===== src/rtl/port_input_conditioner.sv =====
// Board input conditioning: two-flop synchronizer, per-bit debounce counter,
// and sticky rise/fall event flags that software polls and clears.
module port_input_conditioner #(
  parameter int WIDTH           = 4,
  parameter int DEBOUNCE_CYCLES = 16
) (
  input  logic             clk,
  input  logic             rst_n,
  input  logic [WIDTH-1:0] raw_in,
  input  logic             clear_en,
  input  logic [WIDTH-1:0] clear_mask,
  output logic [WIDTH-1:0] stable_out,
  output logic [WIDTH-1:0] rise_flag,
  output logic [WIDTH-1:0] fall_flag,
  output logic             change_pulse
);

  localparam int               CNT_W    = $clog2(DEBOUNCE_CYCLES + 1);
  localparam logic [CNT_W-1:0] CNT_LAST = CNT_W'(DEBOUNCE_CYCLES - 1);

  logic [WIDTH-1:0] sync_p0_q, sync_p0_d;
  logic [WIDTH-1:0] sync_p1_q, sync_p1_d;
  logic [CNT_W-1:0] cnt_q [WIDTH];
  logic [CNT_W-1:0] cnt_d [WIDTH];
  logic [WIDTH-1:0] stable_q, stable_d;
  logic [WIDTH-1:0] rise_q, rise_d;
  logic [WIDTH-1:0] fall_q, fall_d;
  logic             change_q, change_d;

  logic [WIDTH-1:0] differ;
  logic [WIDTH-1:0] accept;
  logic [WIDTH-1:0] clr;

  // Count resets whenever the synced value agrees with the accepted one, and
  // also on acceptance, so it saturates at CNT_LAST instead of wrapping.
  function automatic logic [CNT_W-1:0] cnt_sat_inc(input logic [CNT_W-1:0] cnt,
                                                   input logic             diff);
    if (!diff || (cnt >= CNT_LAST)) return '0;
    return cnt + CNT_W'(1);
  endfunction

  assign differ = sync_p1_q ^ stable_q;
  assign clr    = clear_en ? clear_mask : '0;

  // Stage p0/p1: synchronizer chain
  always_comb begin
    sync_p0_d = raw_in;
    sync_p1_d = sync_p0_q;
  end

  // Debounce: accept the synced value after DEBOUNCE_CYCLES consecutive disagreements
  always_comb begin
    stable_d = stable_q;
    accept   = '0;
    for (int i = 0; i < WIDTH; i++) begin
      cnt_d[i]  = cnt_sat_inc(cnt_q[i], differ[i]);
      accept[i] = differ[i] && (cnt_q[i] == CNT_LAST);
      if (accept[i]) stable_d[i] = sync_p1_q[i];
    end
  end

  // Events: a set on the same edge as a clear takes priority
  always_comb begin
    rise_d   = (rise_q & ~clr) | (stable_d & ~stable_q);
    fall_d   = (fall_q & ~clr) | (~stable_d & stable_q);
    change_d = |(stable_d ^ stable_q);
  end

  always_ff @(posedge clk or negedge rst_n) begin
    if (!rst_n) begin
      sync_p0_q <= '0;
      sync_p1_q <= '0;
      stable_q  <= '0;
      rise_q    <= '0;
      fall_q    <= '0;
      change_q  <= 1'b0;
      for (int i = 0; i < WIDTH; i++) cnt_q[i] <= '0;
    end else begin
      sync_p0_q <= sync_p0_d;
      sync_p1_q <= sync_p1_d;
      stable_q  <= stable_d;
      rise_q    <= rise_d;
      fall_q    <= fall_d;
      change_q  <= change_d;
      for (int i = 0; i < WIDTH; i++) cnt_q[i] <= cnt_d[i];
    end
  end

  assign stable_out   = stable_q;
  assign rise_flag    = rise_q;
  assign fall_flag    = fall_q;
  assign change_pulse = change_q;

endmodule


===== config.mk =====
export PLATFORM = asap7
export DESIGN_NAME = port_input_conditioner
export DESIGN_NICKNAME = d
export VERILOG_FILES = /design/src/rtl/port_input_conditioner.sv
export SDC_FILE = /design/constraint.sdc
export NUM_CORES = 1
export LEC_CHECK = 0
export BUFFER_PORTS_ARGS = -buffer_cell BUFx2_ASAP7_75t_R
export CORE_MARGIN = 1
export CORE_UTILIZATION = 57
export CORNER = WC
export DETAILED_ROUTE_END_ITERATION = 16
export PLACE_DENSITY = 0.84
export RECOVER_POWER = 25
export SLEW_MARGIN = 10
export SYNTH_ARGS = -nofsm -noshare
export SYNTH_HDL_FRONTEND = slang
export SYNTH_SLANG_ARGS = --single-unit

===== constraint.sdc =====
# times in ps, capacitances in fF
create_clock -name clk -period 391 [get_ports clk]
set_input_delay 19.55 -clock clk [delete_from_list [all_inputs] [get_ports clk]]
set_output_delay 19.55 -clock clk [all_outputs]
set_load 2 [all_outputs]

===== asap7_excerpts/config.mk =====
# Excerpt of asap7/config.mk
# A value set with ?= is a default, which the design's own settings replace.
export DONT_USE_CELLS          = *x1p*_ASAP7* *xp*_ASAP7*
export DONT_USE_CELLS          += SDF* ICG*
export MIN_ROUTING_LAYER       ?= M2
export MIN_CLK_ROUTING_LAYER   ?= M4
export MAX_ROUTING_LAYER       ?= M7

===== asap7_excerpts/tech.lef =====
# Excerpt of asap7/lef/asap7_tech_1x_201209.lef
LAYER M2
  TYPE ROUTING ;
  DIRECTION HORIZONTAL ;
  WIDTH 0.018 ;
  PITCH 0.045 0.036 ;
END M2
LAYER M3
  TYPE ROUTING ;
  DIRECTION VERTICAL ;
  PITCH 0.036 ;
  WIDTH 0.018 ;
END M3
LAYER M4
  TYPE ROUTING ;
  DIRECTION HORIZONTAL ;
  PITCH 0.048 ;
  WIDTH 0.024 ;
END M4
LAYER M5
  TYPE ROUTING ;
  DIRECTION VERTICAL ;
  PITCH 0.048 ;
  WIDTH 0.024 ;
END M5
LAYER M6
  TYPE ROUTING ;
  DIRECTION HORIZONTAL ;
  PITCH 0.064 ;
  WIDTH 0.032 ;
END M6
LAYER M7
  TYPE ROUTING ;
  DIRECTION VERTICAL ;
  PITCH 0.064 ;
  WIDTH 0.032 ;
  TYPE ROUTING ;
  DIRECTION VERTICAL ;
END M7
# Excerpt of asap7/lef/asap7sc7p5t_28_R_1x_220121a.lef
SITE asap7sc7p5t
  CLASS CORE ;
  SIZE 0.054 BY 0.270 ;
END asap7sc7p5t

===== asap7_excerpts/setRC.tcl =====
# Excerpt of asap7/setRC.tcl
# Resistance in kohm and capacitance in fF, per um of wire. Final timing uses extracted values instead.
set_layer_rc -layer M2 -resistance 4.62311E-02 -capacitance 1.84542E-01
set_layer_rc -layer M3 -resistance 3.63251E-02 -capacitance 1.53955E-01
set_layer_rc -layer M4 -resistance 2.03083E-02 -capacitance 1.89434E-01
set_layer_rc -layer M5 -resistance 1.93005E-02 -capacitance 1.71593E-01
set_layer_rc -layer M6 -resistance 1.18619E-02 -capacitance 1.76146E-01
set_layer_rc -layer M7 -resistance 1.25311E-02 -capacitance 1.47030E-01
set_wire_rc -signal -resistance 3.23151E-02 -capacitance 1.73323E-01
set_wire_rc -clock -resistance 5.13971E-02 -capacitance 1.44549E-01

===== asap7_excerpts/cells.lib =====
/* Parts of the Liberty data used for synthesis and timing (excerpt, values as in the source). It
   holds, for a selection of cell families, the type with the most instances after synthesis of the
   first run. It also covers part of the worst setup path after synthesis of the first run. Delay
   tables are given for some arcs of that path, cut to the rows and columns near its slews and
   loads. Of an arc's conditions, only those that set its delay on the path are kept. The other
   tables are samples, cut to their first index points. All files have the units and conditions of
   the first. Everything else is left out. */
/* asap7/lib/NLDM/asap7sc7p5t_AO_RVT_SS_nldm_211120.lib.gz */
library (asap7sc7p5t_AO_RVT_SS_nldm_211120) {
  delay_model : table_lookup;
  capacitive_load_unit (1,ff);
  leakage_power_unit : "1pW";
  time_unit : "1ps";
  voltage_unit : "1V";
  nom_temperature : 100;
  nom_voltage : 0.63;
  operating_conditions (PVT_0P63V_100C) {
    process : 1;
    temperature : 100;
    voltage : 0.63;
  }
  lu_table_template (delay_template_7x7_x1) {
    variable_1 : input_net_transition;
    variable_2 : total_output_net_capacitance;
  }
  cell (AO32x1_ASAP7_75t_R) {
    area : 0.11664;
    leakage_power () {
      value : 1602.66;
    }
    pin (Y) {
      direction : output;
      function : "(A1 * A2 * A3) + (B1 * B2)";
      timing () {
        related_pin : "A3";
        timing_sense : positive_unate;
        timing_type : combinational;
        when : "(A1 * A2 * B1 * !B2)";
        cell_rise (delay_template_7x7_x1) {
          index_1 ("10, 20, 40, 80");
          index_2 ("0.72, 1.44");
          values ( \
            "34.5884, 40.4984", \
            "36.7287, 42.633", \
            "40.5242, 46.4387", \
            "46.6712, 52.7477" \
          );
        }
      }
    }
    pin (A1) {
      direction : input;
      capacitance : 0.466978;
    }
    pin (A2) {
      direction : input;
      capacitance : 0.382854;
    }
    pin (A3) {
      direction : input;
      capacitance : 0.431154;
    }
    pin (B1) {
      direction : input;
      capacitance : 0.415392;
    }
    pin (B2) {
      direction : input;
      capacitance : 0.373094;
    }
  }
}
/* asap7/lib/NLDM/asap7sc7p5t_INVBUF_RVT_SS_nldm_220122.lib.gz */
library (asap7sc7p5t_INVBUF_RVT_SS_nldm_211120) {
  lu_table_template (delay_template_7x7_x1) {
    variable_1 : input_net_transition;
    variable_2 : total_output_net_capacitance;
  }
  cell (BUFx3_ASAP7_75t_R) {
    area : 0.08748;
    pin (Y) {
      direction : output;
      function : "A";
      timing () {
        related_pin : "A";
        timing_sense : positive_unate;
        timing_type : combinational;
        cell_rise (delay_template_7x7_x1) {
          index_1 ("10, 20");
          index_2 ("1.44, 2.88");
          values ( \
            "23.3848, 27.1437", \
            "27.1431, 30.8771" \
          );
        }
      }
    }
    pin (A) {
      direction : input;
      capacitance : 0.587707;
    }
  }
  cell (INVx1_ASAP7_75t_R) {
    area : 0.04374;
    leakage_power () {
      value : 707.158;
    }
    pin (Y) {
      direction : output;
      function : "!A";
    }
    pin (A) {
      direction : input;
      capacitance : 0.578766;
    }
  }
}
/* asap7/lib/NLDM/asap7sc7p5t_SEQ_RVT_SS_nldm_220123.lib */
library (asap7sc7p5t_SEQ_RVT_SS_nldm_220123) {
  lu_table_template (delay_template_7x7) {
    variable_1 : input_net_transition;
    variable_2 : total_output_net_capacitance;
  }
  power_lut_template (passive_power_template_7x1) {
    variable_1 : input_transition_time;
  }
  cell (DFFASRHQNx1_ASAP7_75t_R) {
    area : 0.37908;
    leakage_power () {
      value : 4004.39;
    }
    pin (QN) {
      direction : output;
      function : "IQN";
      timing () {
        related_pin : "CLK";
        timing_sense : non_unate;
        timing_type : rising_edge;
        cell_fall (delay_template_7x7) {
          index_1 ("5, 10");
          index_2 ("1.44, 2.88, 5.76, 11.52");
          values ( \
            "89.6984, 103.894, 124.444, 157.11", \
            "91.5516, 105.75, 126.286, 158.988" \
          );
        }
      }
    }
    pin (CLK) {
      direction : input;
      capacitance : 0.433982;
      internal_power () {
        when : "(!D * !RESETN * !SETN * !QN)";
        rise_power (passive_power_template_7x1) {
          index_1 ("5, 10");
          values ( \
            "0.212268, 0.210696" \
          );
        }
      }
    }
    pin (D) {
      direction : input;
      capacitance : 0.527811;
    }
    pin (RESETN) {
      direction : input;
      capacitance : 0.704025;
    }
    pin (SETN) {
      direction : input;
      capacitance : 1.02641;
    }
    ff (IQN,IQNN) {
      clear : "!SETN";
      clocked_on : "CLK";
      next_state : "!D";
      preset : "!RESETN";
    }
  }
}
/* asap7/lib/NLDM/asap7sc7p5t_SIMPLE_RVT_SS_nldm_211120.lib.gz */
library (asap7sc7p5t_SIMPLE_RVT_SS_nldm_211120) {
  lu_table_template (delay_template_7x7_x1) {
    variable_1 : input_net_transition;
    variable_2 : total_output_net_capacitance;
  }
  cell (AND2x2_ASAP7_75t_R) {
    area : 0.08748;
    leakage_power () {
      value : 2258.46;
    }
    pin (Y) {
      direction : output;
      function : "(A * B)";
    }
    pin (A) {
      direction : input;
      capacitance : 0.447496;
    }
    pin (B) {
      direction : input;
      capacitance : 0.490388;
    }
  }
  cell (NOR2x2_ASAP7_75t_R) {
    area : 0.1458;
    pin (Y) {
      direction : output;
      function : "(!A * !B)";
      timing () {
        related_pin : "B";
        timing_sense : negative_unate;
        timing_type : combinational;
        cell_rise (delay_template_7x7_x1) {
          index_1 ("20, 40, 80");
          index_2 ("1.44, 2.88");
          values ( \
            "16.6781, 21.4803", \
            "20.7427, 27.0768", \
            "25.6614, 34.1829" \
          );
        }
      }
    }
    pin (A) {
      direction : input;
      capacitance : 1.81013;
    }
    pin (B) {
      direction : input;
      capacitance : 1.92722;
    }
  }
  cell (OR3x2_ASAP7_75t_R) {
    area : 0.10206;
    pin (Y) {
      direction : output;
      function : "(A) + (B) + (C)";
      timing () {
        related_pin : "C";
        timing_sense : positive_unate;
        timing_type : combinational;
        cell_fall (delay_template_7x7_x1) {
          index_1 ("20, 40, 80");
          index_2 ("2.88, 5.76");
          values ( \
            "63.8102, 73.986", \
            "67.4627, 77.6124", \
            "74.1818, 84.3856" \
          );
        }
      }
    }
    pin (A) {
      direction : input;
      capacitance : 0.54974;
    }
    pin (B) {
      direction : input;
      capacitance : 0.50876;
    }
    pin (C) {
      direction : input;
      capacitance : 0.538296;
    }
  }
  cell (XOR2x2_ASAP7_75t_R) {
    area : 0.16038;
    leakage_power () {
      value : 3291.53;
    }
    pin (Y) {
      direction : output;
      function : "(A * !B) + (!A * B)";
    }
    pin (A) {
      direction : input;
      capacitance : 0.847255;
    }
    pin (B) {
      direction : input;
      capacitance : 0.901156;
    }
  }
}

== Use of the excerpt's cells after synthesis of the first run ==
{| class="wikitable"
|+ Instances and area
! cell type !! number !! area (um^2)
|-
| DFFASRHQNx1 || 37 || 14.026
|-
| INVx1 || 19 || 0.831
|-
| XOR2x2 || 8 || 1.283
|-
| AO32x1 || 8 || 0.933
|-
| AND2x2 || 8 || 0.700
|-
| BUFx3 || 8 || 0.700
|-
| OR3x2 || 2 || 0.204
|-
| NOR2x2 || 1 || 0.146
|-
| other types (14) || 46 || 4.622
|-
| all cells || 137 || 23.445
|}

== Worst setup path after synthesis of the first run, arc by arc ==
Ideal clock, no wire load.

* Kind: register to register
* Launch clock arrival: 0.0 ps

{| class="wikitable"
|+ Arcs
! cell type !! arc !! transitions !! slew at the input (ps) !! fanout !! load (fF) !! cell delay (ps) !! output arrival (ps)
|-
| DFFASRHQNx1 || CLK -> QN || rise -> fall || 0.0 || 5 || 3.27 || 104.8 || 104.8
|-
| OR3x2 || C -> Y || fall -> fall || 63.7 || 3 || 3.40 || 73.3 || 178.1
|-
| NOR2x2 || B -> Y || fall -> rise || 33.9 || 4 || 2.24 || 22.8 || 200.8
|-
| AO32x1 || A3 -> Y || rise -> rise || 31.7 || 1 || 0.59 || 37.9 || 238.7
|-
| BUFx3 || A -> Y || rise -> rise || 19.8 || 1 || 0.53 || 24.7 || 263.4
|}

* Arrival: 263.4 ps
* Required time: 358.0 ps
* Path slack: 94.6 ps

==> results of run 1 <==
[kinds of logic (layout without fill, tap and decap cells)]
kind of cell,count (synthesis),after routing
AO/OA/AOI/OAI,18,18
XOR/XNOR,11,11
buffers and inverters,29,75
flip-flops,37,37
other,1,37
AND/OR/NAND/NOR,41,41
[stage by stage]
step                worst slack [ps]  hold slack, ps  std cells
finish                          92.4           0.516        265
global route                    80.6            5.42        265
CTS                             93.2            5.20        265
detailed placement               101            26.5        234
global placement                 106            26.3        234
floorplan                       94.6           -8.70        173
[per-layer routing]
| metal | part of all wire [%] | vias to the layer above |
|---|---|---|
| M5 | 3.3 | 0 |
| M4 | 10 | 17 |
| M6 | 0 | 0 |
| M2 | 32 | 797 |
| M1 | - | 561 |
| M3 | 54 | 85 |
| M7 | 0 | - |
[report_power, final]
| part | switching [W] | internal [W] |
|---|---|---|
| logic | 0.00000788 | 0.00000907 |
| registers | 0.00000392 | 0.0000596 |
| clock network | 0.0000267 | 0.0000289 |
[flip-flops by register name (all words and copies together) (netlist names)]
signal / count
change_pulse: 1
sync_p1_q: 4
rise_flag: 4
cnt_q: 16
sync_p0_q: 4
fall_flag: 4
stable_out: 4
[worst paths after layout]
kind / to / from / depth (start not counted)
hold reg to reg: sync_p1_q[3] / sync_p0_q[3] / 1
setup reg to reg: change_pulse / cnt_q[10] / 3
max in group asynchronous: sync_p1_q[0] / rst_n / 2
hold / removal: fall_flag[3] / rst_n / 2
min in group clk: sync_p0_q[2] / raw_in[2] / 4
setup / recovery: change_pulse / cnt_q[10] / 3
[cells in the final DEF (no fill, tap or decap), drive strengths merged]
master / n
BUF: 54
DFFASRHQN: 37
TIEHI: 37
INV: 21
XOR2: 8
NAND2: 8
AND2: 8
AO32: 8
AND3: 8
NOR2: 5
OR4: 4
OAI21: 4
OR2: 4
OA21: 4
OR3: 4
XNOR2: 3
OAI22: 1
AO211: 1
[critical path, stage by stage (launching register included)]
cell                     delay [ps]
DFFASRHQNx1_ASAP7_75t_R         125
OR3x2_ASAP7_75t_R                76
NOR2x2_ASAP7_75t_R               26
AO211x2_ASAP7_75t_R              45
[area by class of cell]
type / count / area share (%)
Sequential cell: 37 / 47.0
Multi-Input combinational cell: 70 / 25.8
Timing Repair Buffer: 46 / 11.2
Tie cell: 37 / 5.42
Tap cell: 46 / 4.49
Inverter: 21 / 3.27
Clock buffer: 8 / 2.83
==> metrics.md, run 1 <==
| Metric | Value |
|---|---|
| Io pins | `24` |
| Sequential fraction of the synthesis area | `59.8%` |
| Total iterations of the first detailed-routing run | `3` |
| Fraction of synthesis flops using an asynchronous set or reset pin | `100%` |
| Root cell of the clock tree | `BUFx2_ASAP7_75t_R` |
| Number of sinks handled by clock tree synthesis | `37` |
| Power Total | `about 0.00014 W` |
| Maximum vdd ir drop | `between 2 and 2.5 mV` |
| Initial Util | `about three fifths` |
| Number of DRC violations after detailed-routing iteration 0 | `54` |
| Vert. Die Dim | `approximately 8.4 µm` |
| Worst skew pair latency | `about 77 ps` |
| # DRC | `0` |
| Adder-cell share of the synthesized area | `0%` |
| Final number of hold-violating endpoints | `0` |
| M2 WL | `between 100 and 150 µm` |
| Number of vias in the routed layout | `roughly 1500` |
| Overall Global Routing Usage | `under 10%` |
| Mapped cell area | `roughly 23 µm²` |
| Filler cell count | `~180` |
| Number of nets in the finished design | `between 200 and 250` |
| Final setup fails | `0` |
| Placed cell area | `27.3 µm²` |
| Final RePlAce weighted congestion | `0.541` |
| DR WL/cell | `1.37 µm` |
| Gr ovfl total | `0` |
| FF+latch count, synth | `37` |
| Diode count | `0` |
| Fin. max-slew vios | `0` |
| Crit Path Category | `flop to flop` |
| Area share of the largest cell type after synthesis | `about three fifths` |
| Routing usage on M2 | `12.6%` |
| IO buf count | `23` |
| Unrepaired setup endpoints after global routing | `no` |
| Pleak | `roughly 280 nW` |
| Routed M3 length | `roughly 200 µm` |
| Global-route wire length before repair | `around 600 µm` |
| M4 wire len | `37 µm` |
| Maximum clock skew at final layout | `just under 8 ps` |
| Critical path peak fanout | `5` |
| Hold Buf Count CTS | `23` |
| Post-layout minimum cycle time | `between 200 and 300 ps` |
| Count of mapped cells out of synthesis | `137` |
| Clock tree from TritonCTS | `done` |
| Via-per-instance ratio | `5.51` |
| Area added between synthesis and finish | `27.4%` |
| Setup bufs post-CTS | `0` |
| Worst path arrival time | `350 ps` |
| Count of H-tree levels built during CTS | `2` |
| Worst-case clock buffer depth | `2` |
| Slew at the pin closest to its max-slew limit | `~240 ps` |
| Relative slew slack | `25.5%` |
| Flop2flop setup slack | `92 ps` |
| Flip-flop and latch area | `roughly 14 µm²` |
| Area share of xor/xnor cells in the synthesized design | `under 10%` |
| Utilization of the core after routing | `between 70% and 80%` |
| Run status | `finished clean` |
| Class of the tightest hold or removal check | `input pin to async pin` |
| Dominant cells by area after synthesis | `DFFASRHQNx1_ASAP7_75t_R, XOR2x2_ASAP7_75t_R, AO32x1_ASAP7_75t_R, INVx1_ASAP7_75t_R, AND2x2_ASAP7_75t_R` |
| Sort of element at the start of the critical path | `flop` |
| Core Region | `around 40 µm²` |
| Synthesis warning total | `1` |
| Synth cell types | `22` |
| Compound-Gate Fraction of Synth Area | `a little under a tenth` |
| Leading area contributor after synthesis | `DFFASRHQNx1_ASAP7_75t_R` |
| Largest net degree at the start of global routing | `38` |
| Most congested layer reported by global routing | `M3` |
| Combinational family with the most area after synthesis | `simple AND/OR/NAND/NOR gates` |
| Resized cells post-CTS | `0` |
| Synthesized area per cell | `0.171 µm²` |
| Multi-input gate area in the final layout | `between 7 and 8 µm²` |
| Ratio of total power to cell area | `approximately 4600 nW/µm²` |
| GR Layer Usage M3 | `between 10% and 20%` |
| Max frequency | `between 3 and 4 GHz` |
| Most used flip-flop cell after synthesis | `DFFASRHQNx1_ASAP7_75t_R` |
| Via count of the first global-routing pass | `~1400` |
| Number of buffers inserted during clock tree synthesis | `5` |
| Area enclosed by the die boundary | `~70 µm²` |
| Endpoint kind of the worst setup timing path | `flop` |
| Synthesized-area fraction occupied by and/or/nand/nor cells | `~16%` |
| Post-route setup TNS | `0 ps` |
| Number of nets with antenna violations after detailed routing | `0` |
| Top-count cell post-synth | `DFFASRHQNx1_ASAP7_75t_R` |
| Max Cap Violations | `0` |
| M4 track demand over resource | `2.88%` |
| Synth cell count leaders | `DFFASRHQNx1_ASAP7_75t_R, INVx1_ASAP7_75t_R` |
| Share of cells above drive strength 1 | `40.2%` |
| Half-perimeter wire length after detailed placement | `between 200 and 300 µm` |
| Required time worst endpoint | `around 440 ps` |
| Number of placement rows | `23` |
| Chip Width | `~8.4 µm` |
| Clk pin slew, worst setup/hold paths | `approximately 50 ps` |
| Part of the cycle the worst path needs | `76.4%` |
| Overall routed net length | `between 300 and 400 µm` |
| Final std cell area, no fill | `about 30 µm²` |
No activity file was read; power rests on OpenSTA's default activity.
==> run 2, diff against run 1 <==
ABC_AREA = 1   (was unset)
CORE_UTILIZATION = 51   (was 57)
PLACE_DENSITY = 0.8   (was 0.84)
clock period = 270 ps   (was 391 ps; I/O delays follow)
==> run 2 against run 1 <==
  * The flow now finishes with violations (setup timing)
  * Final cell count is 25% higher
  * Power is 39% higher
  * Global-route usage is 0.11 points lower
  * Die area is 14% higher
  * Non-clock buffer count is 34 higher
  * Core utilization is 0.59 points lower
  * Sequential power is 41% higher
  * Register-to-register slack worse by 110 ps
  * Critical endpoint unchanged
==> metrics.md, run 2 <==
| Metric | Value |
|---|---|
| Run status | `complete, but fails checks` |
| Failing checks | `setup timing` |
| Overall routed net length | `405 µm (+12%)` |
| Sort of element at the start of the critical path | `flop` |
| Chip Width | `8.98 µm (+6.7%)` |
| Worst-case setup margin in the final layout | `-15.7 ps (-108 ps)` |
| Fin. max-slew vios | `0 (unchanged)` |
| Half-perimeter wire length after detailed placement | `278 µm (+6.7%)` |
| Synth cell types | `18 (-18%)` |
| Worst setup path start | `stable_out[3]` |
| Most common library cell in the layout ignoring fill and taps | `BUFx2_ASAP7_75t_R` |
| Max frequency | `3.50 GHz (+4.5%)` |
| Cell type with the highest occurrence count on the critical path | `NOR2x1_ASAP7_75t_R` |
| Area share of the largest cell type after synthesis | `56.5% (-3.3 points)` |
| Endpoint kind of the worst setup timing path | `flop` |
| Count of H-tree levels built during CTS | `2 (unchanged)` |
| Diode count | `0 (unchanged)` |
| Io pins | `24 (unchanged)` |
| CP max-delay cell | `DFFASRHQNx1_ASAP7_75t_R` |
| Mapped cell area | `24.8 µm² (+5.8%)` |
| Overall Global Routing Usage | `6.82% (-0.11 points)` |
| Worst-case clock buffer depth | `2 (unchanged)` |
| # DRC | `0 (unchanged)` |
| Worst skew pair latency | `80 ps (+3 ps)` |
| Initial Util | `53.2% (-6.1 points)` |
| Number of nets in the finished design | `291 (+27%)` |
| Most used flip-flop cell after synthesis | `DFFASRHQNx1_ASAP7_75t_R` |
| Final number of hold-violating endpoints | `0 (unchanged)` |
| Maximum clock skew at final layout | `10.0 ps (+2.28 ps)` |
| Core Region | `46.7 µm² (+18%)` |
| Endpoint of the lowest-slack register-to-register path | `change_pulse` |
| Area enclosed by the die boundary | `80.6 µm² (+14%)` |
| Pleak | `370 nW (+34%)` |
| Via-per-instance ratio | `4.95 (-10%)` |
| Number of placement rows | `25 (+8.7%)` |
| Vert. Die Dim | `8.98 µm (+6.7%)` |
| Clk pin slew, worst setup/hold paths | `57 ps (+6 ps)` |
| FF+latch count, synth | `37 (unchanged)` |
| Number of nets with antenna violations after detailed routing | `0 (unchanged)` |
| Worst Reg-to-Reg Cells | `5 (+2)` |
| Gr ovfl total | `0 (unchanged)` |
| Area added between synthesis and finish | `40.8%` |
| Total iterations of the first detailed-routing run | `2 (-1)` |
| Dominant cells by area after synthesis | `DFFASRHQNx1_ASAP7_75t_R, NOR2x1_ASAP7_75t_R, INVx1_ASAP7_75t_R, NAND2x1_ASAP7_75t_R, NOR2x2_ASAP7_75t_R` |
| Crit Path Category | `flop to flop` |
| Relative slew slack | `54.4% (+29 points)` |
| Ordered cell list for the critical path | `BUFx3 -> XNOR2x1 -> NOR2x1 -> NOR2x1 -> NAND2x1` |
| Clock tree from TritonCTS | `done` |
| Largest net degree at the start of global routing | `23 (-39%)` |
| Required time worst endpoint | `320 ps (-122 ps)` |
| Part of the cycle the worst path needs | `106% (+29 points)` |
| Highest-count cells in the layout ignoring fill and taps | `BUFx2_ASAP7_75t_R, DFFASRHQNx1_ASAP7_75t_R, TIEHIx1_ASAP7_75t_R` |
| Worst Hold Endpoint | `sync_p0_q[3]` |
| Maximum vdd ir drop | `1.67 mV (-23%)` |
| Ratio of total power to cell area | `5410 nW/µm² (+18%)` |
| Hold path startpoint | `raw_in[3]` |
| Class of the tightest hold or removal check | `input pin to flop` |
| Worst path arrival time | `336 ps (-14 ps)` |
| Post-route setup TNS | `-22.8 ps (-22.8 ps)` |
| Root cell of the clock tree | `BUFx2_ASAP7_75t_R` |
| RR Startpoint | `stable_out[3]` |
| Flop2flop setup slack | `-16 ps (-108 ps)` |
| Top-count cell post-synth | `DFFASRHQNx1_ASAP7_75t_R` |
| Global-route wire length before repair | `683 µm (+13%)` |
| Count of mapped cells out of synthesis | `157 (+15%)` |
| Max Cap Violations | `0 (unchanged)` |
| Filler cell count | `252 (+38%)` |
| Post-layout minimum cycle time | `286 ps (-12.9 ps)` |
| Share of cells above drive strength 1 | `42.7% (+2.5 points)` |
| Final RePlAce weighted congestion | `0.542 (+0.22%)` |
| DR WL/cell | `1.22 µm (-10%)` |
| Utilization of the core after routing | `74.9% (-0.59 points)` |
| Delay of the slowest cell on the worst path | `106 ps (-19 ps)` |
| Number of buffers inserted during clock tree synthesis | `5 (unchanged)` |
| Synthesis warning total | `1 (unchanged)` |
| Sequential fraction of the synthesis area | `56.5% (-3.3 points)` |
| Number of stages on the worst hold path | `4` |
| Synth cell count leaders | `DFFASRHQNx1_ASAP7_75t_R, INVx1_ASAP7_75t_R, NOR2x1_ASAP7_75t_R` |
| Unrepaired setup endpoints after global routing | `yes` |
| Leading area contributor after synthesis | `DFFASRHQNx1_ASAP7_75t_R` |
| Slew at the pin closest to its max-slew limit | `146 ps (-92.4 ps)` |
| Number of sinks handled by clock tree synthesis | `37 (unchanged)` |
| Flip-flop count of the largest register after layout | `16 (unchanged)` |
| Critical path peak fanout | `3 (-2)` |
| Family with the most delay on the worst path | `flip-flops` |
| Synthesized area per cell | `0.158 µm² (-7.6%)` |
| Final setup fails | `7 (+7)` |
| CP bufs+invs | `1 (+1)` |
| Number of vias in the routed layout | `1637 (+12%)` |
| IO buf count | `23 (unchanged)` |
| Register with the most flip-flops | `cnt_q` |
| Fraction of synthesis flops using an asynchronous set or reset pin | `100% (unchanged)` |
| Number of DRC violations after detailed-routing iteration 0 | `7 (-87%)` |
| Via count of the first global-routing pass | `1629 (+14%)` |
==> run 2: repair_timing <==
item,CTS,global route
resized for setup,16,3
endpoints found under the setup margin,8,19
endpoints found under the hold margin,49,0
gates cloned,0,0
hold buffers,30,0
setup buffers,6,6
pin swaps,2,5
==> run 2: layout make-up <==
class                           instances  area [µm²]  area share [%]
Sequential cell                        37        14.0            40.2
Clock buffer                            6       0.539            1.54
Clock inverter                          2       0.160           0.459
Multi-Input combinational cell         85        9.30            26.6
Tie cell                               37        1.62            4.63
Timing Repair Buffer                   80        6.27            17.9
Inverter                               34        1.56            4.47
Tap cell                               50        1.46            4.17
==> run 2: worst max path at each step <==
stage / endpoint / slack (ps) / depth (start not counted)
floorplan: change_pulse / 0.9 / 4
CTS: change_pulse / -15 / 5
global placement: change_pulse / 1 / 5
finish: change_pulse / -16 / 5
detailed placement: change_pulse / -4 / 5
global route: change_pulse / -24 / 5
==> run 2: worst register-to-register path, delay by kind of cell, from the launching register on <==
| kind | cells | stage delay, ps |
|---|---|---|
| xor gates and xnor gates | 1 | 41 |
| DFF | 1 | 106 |
| buffers and inverters | 1 | 39 |
| and+or+nand+nor | 3 | 71 |
==> run 2: cell families (layout without fill, tap and decap cells) <==
| logic type | count (synthesis) | count (layout) | synth area share (%) |
|---|---|---|---|
| compound gates | 17 | 17 | 7.52 |
| xor+xnor | 6 | 6 | 4.11 |
| buf+inv | 34 | 122 | 6.05 |
| flops | 37 | 37 | 56.5 |
| other cells | 1 | 37 | 0.176 |
| simple gates | 62 | 62 | 25.6 |
==> run 2: power breakdown <==
group | switching (W) | total, W | internal, W
logic | 0.0000160 | 0.0000301 | 0.0000139
clock network | 0.0000414 | 0.0000688 | 0.0000273
registers | 0.00000430 | 0.0000899 | 0.0000856
total | 0.0000617 | 0.000189 | 0.000127
==> run 2: per-stage QoR <==
step                cells  total power [W]  hold slack, ps  area [µm²]  worst slack (ps)
floorplan             193         0.000108           -14.7        26.4             0.884
finish                331         0.000189            5.65        34.9             -15.7
global route          331         0.000196           0.327        34.9             -24.4
CTS                   325         0.000189            2.29        34.4             -14.5
global placement      281         0.000116            20.3        30.7              1.25
detailed placement    281         0.000116            20.4        30.7             -3.71
==> run 2: metal layers <==
metal	global-route usage, %	up-vias	wire (µm)
M7	0	-	0
M2	13.7	874	137
M3	14.4	79	211
M4	2.73	15	42
M6	0	0	0
M1	-	669	-
M5	2.47	0	14
==> run 3, diff against run 2 <==
CORE_UTILIZATION = 54   (was 51)
CTS_BUF_LIST = BUFx8_ASAP7_75t_R   (was unset)
PLACE_DENSITY = 0.83   (was 0.8)
TNS_END_PERCENT = 100   (was unset)
==> run 3 against run 2 <==
  * The flow still finishes with violations (setup timing)
  * Cell area down 1.2%
  * Highest routed layer unchanged
  * Clock-buffer cell count up 1
  * Global-route usage about the same
  * Register-to-register slack better by 7 ps
==> metrics.md, run 3 (synthesis results as in run 2) <==
| Metric | Value |
|---|---|
| Run status | `complete, but fails checks` |
| Failing checks | `setup timing` |
| Fin. max-slew vios | `0 (unchanged)` |
| # DRC | `0 (unchanged)` |
| CP max-delay cell | `DFFASRHQNx1_ASAP7_75t_R` |
| Max Cap Violations | `0 (unchanged)` |
| Relative slew slack | `23.1% (-31 points)` |
| Global-route wire length before repair | `660 µm (-3.4%)` |
| Via count of the first global-routing pass | `1524 (-6.4%)` |
| Endpoint kind of the worst setup timing path | `flop` |
| Max frequency | `3.59 GHz (+2.6%)` |
| Power Total | `0.000232 W (+23%)` |
| Number of sinks handled by clock tree synthesis | `37 (unchanged)` |
| Area added between synthesis and finish | `39.1%` |
| Flip-flop count of the largest register after layout | `16 (unchanged)` |
| Cell type with the highest occurrence count on the critical path | `NOR2x1_ASAP7_75t_R` |
| Worst skew pair latency | `67 ps (-12 ps)` |
| Vert. Die Dim | `8.78 µm (-2.2%)` |
| Post-layout minimum cycle time | `279 ps (-7.15 ps)` |
| Number of buffers inserted during clock tree synthesis | `5 (unchanged)` |
| Number of DRC violations after detailed-routing iteration 0 | `16 (+9)` |
| Gr ovfl total | `0 (unchanged)` |
| Net Sw Frac | `27.0% (-5.6 points)` |
| Sequential fraction of design power | `39.1% (-8.5 points)` |
| Most common library cell in the layout ignoring fill and taps | `BUFx2_ASAP7_75t_R` |
| DR WL/cell | `1.24 µm (+1.4%)` |
| Filler cell count | `202 (-20%)` |
| Overall routed net length | `397 µm (-2.0%)` |
| Half-perimeter wire length after detailed placement | `279 µm (+0.65%)` |
| Setup WS pre-CTS | `2.38 ps (+6.09 ps)` |
| Clk pin slew, worst setup/hold paths | `23 ps (-34 ps)` |
| Largest net degree at the start of global routing | `38 (+65%)` |
| Worst-case clock buffer depth | `2 (unchanged)` |
| Critical path peak fanout | `3 (unchanged)` |
| Number of vias in the routed layout | `1647 (+0.61%)` |
| Final cell count without fillers | `320 (-3.3%)` |
| Maximum clock skew at final layout | `2.96 ps (-7.09 ps)` |
| Combinational share of power | `12.5% (-3.4 points)` |
| Share of cells above drive strength 1 | `39.3% (-3.4 points)` |
| CP bufs+invs | `1 (unchanged)` |
| Chip Width | `8.78 µm (-2.2%)` |
| Final number of hold-violating endpoints | `0 (unchanged)` |
| Overall Global Routing Usage | `6.86% (+0.041 points)` |
| Int Pwr | `0.000169 W (+33%)` |
| Initial Util | `56.7% (+3.5 points)` |
| Final std cell area, no fill | `34.5 µm² (-1.2%)` |
| Core Region | `43.7 µm² (-6.2%)` |
| Total iterations of the first detailed-routing run | `2 (unchanged)` |
| Highest-count cells in the layout ignoring fill and taps | `BUFx2_ASAP7_75t_R, DFFASRHQNx1_ASAP7_75t_R, TIEHIx1_ASAP7_75t_R` |
| Total net switching power | `0.0000626 W (+1.5%)` |
| Portion of total power attributed to the clock network | `48.4% (+12 points)` |
| Delay of the slowest cell on the worst path | `102 ps (-4 ps)` |
| Maximum vdd ir drop | `2.30 mV (+37%)` |
| Ratio of total power to cell area | `6720 nW/µm² (+24%)` |
| Placed cell area | `30.9 µm² (+0.71%)` |
| Post-Place Cells | `282 (+0.36%)` |
| Ordered cell list for the critical path | `BUFx3 -> XNOR2x1 -> NOR2x1 -> NOR2x1 -> NAND2x1` |
| Class of the tightest hold or removal check | `input pin to async pin` |
| Register with the most flip-flops | `cnt_q` |
| Number of nets in the finished design | `282 (-3.1%)` |
| Io pins | `24 (unchanged)` |
| Pleak | `356 nW (-3.7%)` |
| Worst-case setup margin in the final layout | `-8.55 ps (+7.15 ps)` |
| Via-per-instance ratio | `5.15 (+4.1%)` |
| IO buf count | `23 (unchanged)` |
| Final setup fails | `5 (-2)` |
| Sort of element at the start of the critical path | `flop` |
| Root cell of the clock tree | `BUFx8_ASAP7_75t_R` |
| Number of placement rows | `24 (-4.0%)` |
| Utilization of the core after routing | `78.9% (+4.0 points)` |
| Unrepaired setup endpoints after global routing | `yes` |
| Crit Path Category | `flop to flop` |
| Family with the most delay on the worst path | `flip-flops` |
| Clock tree from TritonCTS | `done` |
| Area enclosed by the die boundary | `77.1 µm² (-4.3%)` |
| Slew at the pin closest to its max-slew limit | `246 ps (+100 ps)` |
| Required time worst endpoint | `309 ps (-11 ps)` |
| Count of H-tree levels built during CTS | `2 (unchanged)` |
| Diode count | `0 (unchanged)` |
| Number of nets with antenna violations after detailed routing | `0 (unchanged)` |
| Final RePlAce weighted congestion | `0.505 (-6.9%)` |
| Worst path arrival time | `318 ps (-18 ps)` |
| Part of the cycle the worst path needs | `103% (-2.6 points)` |
run 3: changes by cell type in the layout (fill, tap and decap cells not counted), moves of 2 or more:
cell / before / now
INVx1_ASAP7_75t_R: 29 / 32
BUFx3_ASAP7_75t_R: 10 / 7
BUFx8_ASAP7_75t_R: 1 / 7
INVx2_ASAP7_75t_R: 5 / 3
BUFx2_ASAP7_75t_R: 71 / 62
BUFx6f_ASAP7_75t_R: 4 / 2
run 3: final cells by class:
cell class	count	area [µm²]	area share, %
tie cells	37	1.62	4.69
clock buffers	7	1.22	3.55
inverters	34	1.52	4.39
repair buffers	71	5.42	15.7
multi-input cells	85	9.24	26.8
flip-flops and latches	37	14.0	40.6
clock inverters	1	0.0583	0.169
well taps	48	1.40	4.06
run 3: routing by layer:
layer  track usage [%]  wire [µm]  vias up
M5                2.97         16        0
M7                   0          0        -
M3                13.7        201       85
M1                   -          -      651
M6                   0          0        0
M2                13.8        139      895
M4                3.22         39       16
run 3: what timing repair did:
item / CTS / global route
gates cloned: 0 / 0
pin swaps: 2 / 2
hold buffers: 21 / 0
hold endpoints to repair: 13 / 0
gates resized for setup: 1 / 3
setup buffers: 4 / 5
setup endpoints to repair: 5 / 15
run 3: power groups by stage:
stage	clock network, W	registers, W	logic [W]
finish	0.000112	0.0000907	0.0000289
global route	0.000117	0.0000909	0.0000305
CTS	0.000113	0.0000908	0.0000280
detailed placement	0	0.0000926	0.0000238
global placement	0	0.0000925	0.0000236
floorplan	0	0.0000927	0.0000154
run 3: final timing paths:
kind / from / to / slack, ps / cells past startpoint
max: stable_out[0] / change_pulse / -9 / 5
min: rst_n / cnt_q[3] / 15 / 2
max reg2reg: stable_out[0] / change_pulse / -9 / 5
min reg2reg: sync_p0_q[3] / sync_p1_q[3] / 65 / 1
max in group asynchronous: rst_n / cnt_q[11] / 203 / 2
min in group clk: clear_en / fall_flag[1] / 19 / 4
run 3: per-stage QoR:
stage	hold WS [ps]	setup TNS (ps)
after floorplan	-14.7	0
after global placement	20.3	0
after detailed placement	20.4	0
after CTS	18.5	-18.9
after global routing	19.6	-56.1
final	14.8	-14.3
